`config.mk`:
```
export PLATFORM = asap7
export DESIGN_NAME = laneswitch_ctrl
export DESIGN_NICKNAME = d
export VERILOG_FILES = /design/src/rtl/laneswitch_ctrl.sv
export SDC_FILE = /design/constraint.sdc
export NUM_CORES = 1
export LEC_CHECK = 0
export ABC_AREA = 0
export BUFFER_PORTS_ARGS = -buffer_cell BUFx3_ASAP7_75t_R
export CORE_ASPECT_RATIO = 0.7
export CORE_UTILIZATION = 55
export CORNER = BC
export CTS_CLUSTER_DIAMETER = 5
export DETAILED_ROUTE_END_ITERATION = 7
export PLACE_DENSITY_LB_ADDON = 0.2
export SLEW_MARGIN = 15
export SYNTH_ARGS = -nofsm -noshare
export SYNTH_HDL_FRONTEND = slang
export SYNTH_SLANG_ARGS = --single-unit
```
`constraint.sdc`:
```
# times in ps, capacitances in fF
create_clock -name clk -period 320 [get_ports clk]
set_input_delay 16 -clock clk [delete_from_list [all_inputs] [get_ports clk]]
set_output_delay 16 -clock clk [all_outputs]
set_load 1 [all_outputs]
```
`src/rtl/laneswitch_ctrl.sv`:
```
// rtl/laneswitch_ctrl.sv - ping-pong ownership controller driving the laneswitch memory mux
// Hands the shared buffer between producer (lane 0) and consumer (lane 1) once it has gone quiet.
module laneswitch_ctrl #(
    parameter int QUIET_CYCLES = 2,
    parameter int TIMEOUT      = 1024,
    parameter int CNT_WIDTH    = 16
) (
    input  logic                 clk,
    input  logic                 reset_n,
    input  logic                 active,
    input  logic                 fault,
    input  logic                 lane0_done,
    input  logic                 lane1_done,
    input  logic                 clear_err,
    output logic                 switch,
    output logic                 lane0_grant,
    output logic                 lane1_grant,
    output logic                 draining,
    output logic [CNT_WIDTH-1:0] swap_count,
    output logic                 protocol_err,
    output logic                 timeout_err,
    output logic                 fault_err
);

    // quiet_cnt only ever holds 0..QUIET_CYCLES-1
    localparam int QW = (QUIET_CYCLES < 2) ? 1 : $clog2(QUIET_CYCLES);

    typedef enum logic [1:0] {OWN0, DRAIN0, OWN1, DRAIN1} state_t;

    state_t                state;
    logic [QW-1:0]         quiet_cnt;
    logic [CNT_WIDTH-1:0]  tmo_cnt;
    logic                  in_drain;
    logic                  quiet_done;
    logic                  tmo_hit;
    logic                  proto_set;

    always_comb begin
        in_drain   = (state == DRAIN0) || (state == DRAIN1);
        quiet_done = in_drain && !active && (quiet_cnt == QW'(QUIET_CYCLES - 1));
        tmo_hit    = (TIMEOUT != 0) && in_drain && (tmo_cnt == CNT_WIDTH'(TIMEOUT));
        proto_set  = 1'b0;
        case (state)
            OWN0:    proto_set = lane1_done;
            OWN1:    proto_set = lane0_done;
            default: proto_set = lane0_done | lane1_done;
        endcase
    end

    always_ff @(posedge clk or negedge reset_n) begin
        if (!reset_n) begin
            state        <= OWN0;
            switch       <= 1'b0;
            lane0_grant  <= 1'b1;
            lane1_grant  <= 1'b0;
            draining     <= 1'b0;
            quiet_cnt    <= '0;
            tmo_cnt      <= '0;
            swap_count   <= '0;
            protocol_err <= 1'b0;
            timeout_err  <= 1'b0;
            fault_err    <= 1'b0;
        end else begin
            // set beats clear when both happen in the same cycle
            protocol_err <= (protocol_err & ~clear_err) | proto_set;
            timeout_err  <= (timeout_err  & ~clear_err) | tmo_hit;
            fault_err    <= (fault_err    & ~clear_err) | fault;

            case (state)
                OWN0: if (lane0_done) begin
                    state       <= DRAIN0;
                    lane0_grant <= 1'b0;
                    draining    <= 1'b1;
                    quiet_cnt   <= '0;
                    tmo_cnt     <= '0;
                end
                OWN1: if (lane1_done) begin
                    state       <= DRAIN1;
                    lane1_grant <= 1'b0;
                    draining    <= 1'b1;
                    quiet_cnt   <= '0;
                    tmo_cnt     <= '0;
                end
                default: begin
                    if (quiet_done) begin
                        state       <= (state == DRAIN0) ? OWN1 : OWN0;
                        switch      <= (state == DRAIN0);
                        lane0_grant <= (state == DRAIN1);
                        lane1_grant <= (state == DRAIN0);
                        draining    <= 1'b0;
                        swap_count  <= swap_count + 1'b1;
                        quiet_cnt   <= '0;
                        tmo_cnt     <= '0;
                    end else begin
                        quiet_cnt <= active ? '0 : quiet_cnt + 1'b1;
                        if (tmo_cnt != '1)
                            tmo_cnt <= tmo_cnt + 1'b1;
                    end
                end
            endcase
        end
    end

    a_grant_exclusive: assert property (@(posedge clk) disable iff (!reset_n)
        !(lane0_grant && lane1_grant));
    a_switch_on_drain_exit: assert property (@(posedge clk) disable iff (!reset_n)
        $changed(switch) |-> $past(draining));
    a_switch_when_quiet: assert property (@(posedge clk) disable iff (!reset_n)
        $changed(switch) |-> !$past(active));

endmodule

```
==> impl_results.md, run 1 <==
- Worst-skew pair later-pin latency: about 39 ps
- Worst path arrival time: 270 ps
- Congestion Overflow GR: 0
- Final min period: ~240 ps
- First-pass GRT wire length: ~900 µm
- Required time of the critical path: about 350 ps
- Reg2reg setup slack: 77 ps
- Via-per-instance ratio: about 6.3
- Clock Sinks: between 40 and 50
- DIE AREA: around 92 µm²
- Htree depth: 2
- Most common cell in the netlist: DFFASRHQNx1
- CTS Buf Count: 5
- Reg2reg end: tmo_cnt[13]$_DFFE_PN0P_
- Post-synth ARST share: 100%
- Tightest Pin Transition: about 93 ps
- CORE AREA: 55.7 µm²
- Highest clock rate: roughly 4100 MHz
- Post-DR wirelength/cell: ~1.5 µm
- FP Rows: 23
- Chip width: 11.0 µm
- Postcts setup bufs: 0
- Hold Path Class: input pin to asynchronous set/reset pin
- Dpl cell area: between 30 and 40 µm²
- CP max FO: 15
- Area occupied by multi-input gates: 13.9 µm²
- I/O pins: 30
- YS warnings: 1
- Outcome: finished clean
- Top cell type's share of synthesized area: 49.4%
- Tcrit/Tclk final: ~76%
- Hold slack: 1.14 ps
- Clk slew on worst S/H paths: between 20 and 25 ps
- Max-cap check violation count: 0
- Root buffer cell: BUFx2
- Cells after Synth: between 200 and 250
- Clk buf depth: 2
- Routed Antenna Nets: 0
- P per Cell Area: 17200 mW/mm²
- Setup TNS Final: 0 ps
- Register area: around 16 µm²
- Total Routing Usage GR: 7.61%
- Hpwl dp: between 300 and 400 µm
- Synth top area cells: DFFASRHQNx1 (49%), XNOR2x2 (5.6%), INVx1 (4.9%), OR3x1 (3.6%), AO21x1 (3.3%)
- WL M3: about 220 µm
- 1st-iter DRT viols: 39
- Fill cell count: around 310
- Routed M2 length: approximately 230 µm
- Avg Inst Size Synth: between 0.15 and 0.2 µm²
- Max-slew headroom: between 70% and 80%
- Yosys cell types: 32
- Final Max Tran Viols: 0
- Worst Reg-to-Reg Cells: 5
- Die Y: roughly 8.3 µm
- M4 wire length: 48 µm
- Largest net degree at the start of global routing: 25
- Post-Route WL: 518 µm
- Layout area overhead: 21.4%
- Area of the mapped netlist: 31.5 µm²
- Seq cells post-synth: 41
- Peak supply drop: approximately 6 mV
- Worst Skew: roughly 3.4 ps
- CTS tree: built
- Fraction of final layout cells with drive strength greater than 1: 31.4%
- RSZ-0062 raised after global routing: no
- Fin area: between 30 and 40 µm²
- Fin. Hold Viols: 0
- Sequential share of the synthesized area: ~49%
- Vias in the first global route: 2005
- Via count: 2143
- Post-synth top cells: DFFASRHQNx1 (41), INVx1 (35), OR3x1 (13)
- Leak: around 18 nW
- Endpoints failing setup: 0
- Synth area leader: DFFASRHQNx1
- Number of diodes: 0
- Layout Nets: 300
- Final GP Congestion: roughly 0.54
- FF-to-FF Start: state[0]$_DFFE_PN0P_
- Worst Setup End Kind: register
- Critical path class: register to register
- Post-synth top flop: DFFASRHQNx1
- Starting Density: roughly 57%
- I/O Buffers: 29
- Final Power: about 0.66 mW
- DR pass1 iterations: 4
- Drt drc: 0
- Critical path launch point type: register
worst max-delay path by stage:
stage / from / to / slack (ps) / cells past startpoint
final: state[0]$_DFFE_PN0P_ / tmo_cnt[13]$_DFFE_PN0P_ / 77 / 5
after CTS: state[0]$_DFFE_PN0P_ / tmo_cnt[13]$_DFFE_PN0P_ / 79 / 5
after floorplan: tmo_cnt[0]$_DFFE_PN0P_ / tmo_cnt[12]$_DFFE_PN0P_ / 96 / 6
after global placement: state[0]$_DFFE_PN0P_ / tmo_cnt[13]$_DFFE_PN0P_ / 84 / 5
after detailed placement: state[0]$_DFFE_PN0P_ / tmo_cnt[13]$_DFFE_PN0P_ / 83 / 5
after global routing: state[0]$_DFFE_PN0P_ / tmo_cnt[13]$_DFFE_PN0P_ / 69 / 5
registers in the layout, summed over array words and instances (netlist names):
register      cells
lane1_grant       1
switch            1
timeout_err       1
lane0_grant       1
quiet_cnt         1
tmo_cnt          16
swap_count       16
protocol_err      1
fault_err         1
state             2
repair_timing:
item,4_1_cts,5_1_grt
hold buffers,12,0
endpoints found under the hold margin,46,0
resized for setup,0,0
routing by layer:
metal	track usage [%]	up-vias	part of all wire (%)
M2	19.4	1194	45
M3	12.9	104	42
M6	0	0	0
M7	0	-	0
M4	2.87	23	9.3
M1	-	822	-
M5	2.50	0	3.5
area by class of cell:
| type | count | share of cell area (%) |
|---|---|---|
| Clock buffer | 7 | 1.60 |
| Tie cell | 41 | 4.70 |
| Multi-Input combinational cell | 127 | 36.3 |
| Timing Repair Buffer | 42 | 9.16 |
| Inverter | 35 | 4.01 |
| Tap cell | 46 | 3.51 |
| Sequential cell | 41 | 40.7 |
layout by cell type, fill, tap and decap left out, types with 6 or more instances in the layout:
cell,instances
TIEHIx1,41
AND2x2,7
AO21x1,12
DFFASRHQNx1,41
BUFx3,30
BUFx2,18
NOR2x1,10
OA21x2,6
OR3x1,13
XNOR2x2,11
OR4x1,8
NAND2x1,8
INVx1,35
OR2x2,8
OAI21x1,8
through the flow:
step | utilization (%) | std cells | worst slack [ps]
floorplan | - | 248 | 96.0
global placement | 65.9 | 320 | 83.8
detailed placement | 65.9 | 320 | 82.7
CTS | 68.6 | 339 | 78.6
global route | 68.6 | 339 | 68.9
finish | 68.6 | 339 | 76.9
worst max-delay path, cell delays in order, from the launching register on:
cell         delay (ps)
DFFASRHQNx1          53
INVx1                27
OAI21x1              35
OA31x2               63
AND5x1               34
OR2x2                15
logic make-up (layout without fill, tap and decap cells):
group	after synthesis	in the layout	synth area share [%]
flops	41	41	49.4
other cells	1	41	0.139
buf+inv	39	84	6.39
xor+xnor	13	13	6.72
simple gates	69	69	20.6
compound gates	45	45	16.7
where the power goes:
group	internal (mW)	switching, mW
clock	0.0392	0.0591
sequential	0.220	0.0545
combinational	0.146	0.139
total	0.405	0.252
No activity file was read; power rests on OpenSTA's default activity.
==> inputs of run 2 (changes only) <==
==> constraint.sdc (replaced) <==
# times in ps, capacitances in fF
create_clock -name clk -period 230 [get_ports clk]
set_input_delay 11.5 -clock clk [delete_from_list [all_inputs] [get_ports clk]]
set_output_delay 11.5 -clock clk [all_outputs]
set_load 1 [all_outputs]
==> impl_results.md, run 2 (same netlist as run 1, synthesis figures left out) <==
- Starting Density: 56.5%
- Tightest Pin Transition: between 100 and 150 ps
- CTS Buf Count: 5
- I/O pins: 30
- Outcome: finished clean
- P per Cell Area: between 20000 and 30000 mW/mm²
- Final GP Congestion: 0.558
- Final min period: about 210 ps
- Final Max Tran Viols: 0
- Post-DR wirelength/cell: ~1.6 µm
- Root buffer cell: BUFx2
- DR pass1 iterations: 4
- Number of diodes: 0
- Dpl cell area: 38.6 µm²
- Htree depth: 2
- Routed Antenna Nets: 0
- Total Routing Usage GR: approximately 8.4%
- Leak: ~21 nW
- Setup TNS Final: 0 ps
- CP max FO: 14
- Fin. Hold Viols: 0
- Chip width: ~11 µm
- Critical path launch point type: register
- RSZ-0062 raised after global routing: no
- Congestion Overflow GR: 0
- Most common cell after layout, fill and taps aside: BUFx3
- Peak supply drop: roughly 9.4 mV
- Clk slew on worst S/H paths: about 30 ps
- Highest clock rate: roughly 4700 MHz
- 1st-iter DRT viols: 31
- Vias in the first global route: 2135
- CORE AREA: about 56 µm²
- Fin area: approximately 40 µm²
- Post-Route WL: about 600 µm
- Hpwl dp: 429 µm
- Clock Sinks: between 40 and 50
- Max-cap check violation count: 0
- Die Y: ~8.3 µm
- Fraction of final layout cells with drive strength greater than 1: a little under two fifths
- Placed cell count: 342
- Tcrit/Tclk final: approximately 93%
- Via count: around 2.3k
- Endpoints failing setup: 0
- Hold Path Class: input pin to register
- Worst path arrival time: 242 ps
- Drt drc: 0
- Worst Skew: approximately 5.7 ps
- DIE AREA: 91.9 µm²
- Critical path class: register to register
- First-pass GRT wire length: 985 µm
- Final cell count without fillers: ~370
- CTS tree: built
- Largest net degree at the start of global routing: ~40
- Worst-skew pair later-pin latency: 42 ps
- I/O Buffers: 29
- Max-slew headroom: between 50% and 60%
- Required time of the critical path: around 260 ps
- Clk buf depth: 2
- Layout Nets: approximately 330
- Via-per-instance ratio: between 6 and 7
- Worst Setup End Kind: register
- Layout area overhead: 29.4%
- FP Rows: 23
- Most frequent cells in the layout: BUFx3 (52), DFFASRHQNx1 (41), TIEHIx1 (41)
- Final Power: between 1 and 1.5 mW
- Top Registers: swap_count x16, tmo_cnt x16, state x2
[run 2: cell count changes in the layout (fill, tap and decap cells not counted)]
cell / before / now
BUFx12: 0 / 2
BUFx2: 18 / 21
BUFx3: 30 / 52
BUFx8: 1 / 0
INVx4: 0 / 1
[run 2: power breakdown]
part / leakage [nW] / internal, mW / switching [mW]
clock: 0.739 / 0.0915 / 0.0960
combinational: 16.1 / 0.247 / 0.243
sequential: 4.60 / 0.306 / 0.0459
total: 21.4 / 0.644 / 0.385
[run 2: final cells by class]
class | count | area, µm²
fillers | 306 | 15.0
inverters | 35 | 1.53
well taps | 46 | 1.34
multi-input cells | 127 | 13.9
repair buffers | 68 | 5.72
clock buffers | 7 | 0.831
tie cells | 41 | 1.79
flip-flops and latches | 41 | 15.5
clock inverters | 1 | 0.0875
[run 2: worst max-delay path: stages, from the launching register on]
cell	delay, ps
DFFASRHQNx1	47
OR5x1	37
OR4x1	31
OA31x2	36
BUFx3	24
OAI21x1	6
AO21x1	15
[run 2: metal layers]
metal	track usage, %	wire (µm)	share of wire (%)
M5	2.59	20	3.3
M6	0	0	0
M4	2.78	63	11
M7	0	0	0
M3	15.8	268	45
M2	20.3	247	41
[run 2: timing repair]
| item | 4_1_cts | 5_1_grt |
|---|---|---|
| setup buffers | 0 | 0 |
| endpoints found under the hold margin | 47 | 1 |
| hold buffers | 15 | 1 |
| gates resized for setup | 0 | 0 |
[run 2: path summary, 6_finish.rpt]
kind | to | slack (ps) | cells past startpoint | start
min in group asynchronous | lane0_grant$_DFFE_PN1P_ | 3 | 5 | reset_n
max in group asynchronous | swap_count[7]$_DFFE_PN0P_ | 158 | 5 | reset_n
hold / removal | quiet_cnt$_DFFE_PN0P_ | 2 | 4 | active
setup reg to reg | tmo_cnt[4]$_DFFE_PN0P_ | 16 | 6 | tmo_cnt[0]$_DFFE_PN0P_
setup / recovery | tmo_cnt[4]$_DFFE_PN0P_ | 16 | 6 | tmo_cnt[0]$_DFFE_PN0P_
hold reg to reg | lane1_grant$_DFFE_PN0P_ | 38 | 1 | lane1_grant$_DFFE_PN0P_
[run 2: per-stage QoR]
stage | util (%) | hold slack (ps) | setup WS (ps)
global route | 73.1 | 0.0259 | 11.8
global placement | 69.4 | 18.2 | 25.6
finish | 73.1 | 1.67 | 16.3
CTS | 73.0 | 0.196 | 17.6
floorplan | - | -14.3 | 6.02
detailed placement | 69.4 | 18.6 | 23.0
==> inputs of run 3 (changes only) <==
--- a/config.mk
+++ b/config.mk
@@ -12,6 +12,7 @@
 export CORNER = BC
 export CTS_CLUSTER_DIAMETER = 5
 export DETAILED_ROUTE_END_ITERATION = 7
+export HOLD_SLACK_MARGIN = 5.0
 export PLACE_DENSITY_LB_ADDON = 0.2
 export SLEW_MARGIN = 15
 export SYNTH_ARGS = -nofsm -noshare
==> impl_results.md, run 3 (same netlist as run 1, synthesis figures left out) <==
- Fin. Hold Viols: 0
- Fraction of final layout cells with drive strength greater than 1: 37.0%
- Max-slew headroom: about 57%
- Setup TNS Final: 0 ps
- Required time of the critical path: between 200 and 300 ps
- I/O Buffers: 29
- Layout Nets: between 300 and 400
- Logic pwr share: 47.7%
- Outcome: finished clean
- Critical path launch point type: register
- Max-cap check violation count: 0
- Clk network pwr share: between 10% and 20%
- Root buffer cell: BUFx2
- Hold Path Class: input pin to register
- CTS tree: built
- Via count: ~2.3k
- Post-DR wirelength/cell: roughly 1.6 µm
- Critical path class: register to register
- Htree depth: 2
- Worst Skew: between 4 and 5 ps
- DR pass1 iterations: 4
- Die Y: around 8.3 µm
- Vias in the first global route: roughly 2.1k
- 1st-iter DRT viols: 22
- Clk buf depth: 2
- Peak supply drop: roughly 9.5 mV
- P per Cell Area: approximately 25000 mW/mm²
- Final min period: 214 ps
- Tightest Pin Transition: roughly 140 ps
- Sw Ratio: ~37%
- Clk slew on worst S/H paths: around 32 ps
- CP max FO: 14
- Worst path arrival time: approximately 240 ps
- First-pass GRT wire length: just under 1000 µm
- RSZ-0062 raised after global routing: no
- Routed Antenna Nets: 0
- Largest net degree at the start of global routing: 42
- Hpwl dp: roughly 430 µm
- Highest clock rate: ~4700 MHz
- Endpoints failing setup: 0
- FP Rows: 23
- Net switching power: 0.385 mW
- Flop pwr share: between 30% and 40%
- Worst Setup End Kind: register
- Post-CTS Resized: 0
- Worst-skew pair later-pin latency: 42 ps
- Post-Route WL: slightly below 600 µm
- Tcrit/Tclk final: between 90 and 100%
- Via-per-instance ratio: 6.23
- Power Internal: between 0.6 and 0.7 mW
- CORE AREA: between 50 and 60 µm²
- Fin area: approximately 41 µm²
- Congestion Overflow GR: 0
- Starting Density: a little under three fifths
- Final GP Congestion: between 0.5 and 0.6
- PnR worst setup slack: approximately 16 ps
- Total Routing Usage GR: 8.42%
- Clock Sinks: 41
- DIE AREA: 91.9 µm²
- CTS Buf Count: 5
- Final Max Tran Viols: 0
- Final Power: ~1.0 mW
- Most common cell after layout, fill and taps aside: BUFx3
- Number of diodes: 0
- Top Registers: swap_count x16, tmo_cnt x16, state x2
- Leak: ~21 nW
- Most frequent cells in the layout: BUFx3 (52), DFFASRHQNx1 (41), TIEHIx1 (41)
- Layout area overhead: 29.1%
- I/O pins: 30
- Chip width: between 10 and 15 µm
- Drt drc: 0
- Post-place setup slack: approximately 23 ps
- Dpl cell area: 38.6 µm²
==> run 3: changes by cell type in the layout (fill, tap and decap cells not counted) <==
cell,delta
BUFx2,-1
==> run 3: cell type report <==
| cell class | count | area (µm²) |
|---|---|---|
| clock buffer | 7 | 0.831 |
| sequential | 41 | 15.5 |
| fill | 309 | 15.0 |
| clock inverter | 1 | 0.0875 |
| timing repair buffer | 67 | 5.64 |
| multi-input combinational | 127 | 13.9 |
| tie | 41 | 1.79 |
| tap | 46 | 1.34 |
| inverter | 35 | 1.53 |
==> run 3: what timing repair did <==
| action | CTS | global route |
|---|---|---|
| setup buffers | 0 | 0 |
| hold endpoints to repair | 49 | 0 |
| hold buffers | 15 | 0 |
==> run 3: metrics by stage <==
step | hold WS (ps) | util [%] | std cells
finish | 7.18 | 73.0 | 365
global route | 6.48 | 73.0 | 365
detailed placement | 18.6 | 69.4 | 342
CTS | 5.74 | 73.0 | 365
global placement | 18.2 | 69.4 | 342
floorplan | -14.3 | - | 248
==> run 3: worst paths after layout <==
kind | startpoint | to | depth (start not counted) | slack [ps]
max in group asynchronous | reset_n | lane0_grant$_DFFE_PN1P_ | 3 | 166
setup / recovery | tmo_cnt[10]$_DFFE_PN0P_ | tmo_cnt[4]$_DFFE_PN0P_ | 6 | 16
setup reg to reg | tmo_cnt[10]$_DFFE_PN0P_ | tmo_cnt[4]$_DFFE_PN0P_ | 6 | 16
min in group asynchronous | reset_n | tmo_cnt[9]$_DFFE_PN0P_ | 3 | 10
hold reg to reg | lane1_grant$_DFFE_PN0P_ | lane1_grant$_DFFE_PN0P_ | 1 | 38
hold / removal | lane0_done | protocol_err$_DFF_PN0_ | 5 | 7
==> run 3: power by group through the flow <==
stage                     clock [mW]  sequential (mW)  combinational [mW]
after floorplan                    0            0.378               0.310
after global placement             0            0.357               0.473
after detailed placement           0            0.358               0.479
after CTS                      0.190            0.351               0.491
after global routing           0.195            0.356               0.513
final                          0.188            0.352               0.491
==> run 3: critical path, cell delays in order, from the launching register on <==
cell         delay (ps)
DFFASRHQNx1          50
OR4x1                35
OR4x1                31
OA31x2               36
BUFx3                24
OAI21x1               6
AO21x1               15
==> run 3: layer usage <==
metal,vias up,routed length [µm],track usage (%)
M7,-,0,0
M6,0,0,0
M5,0,21,2.69
M4,22,64,2.78
M3,153,268,15.8
M2,1229,239,20.2
M1,871,-,-
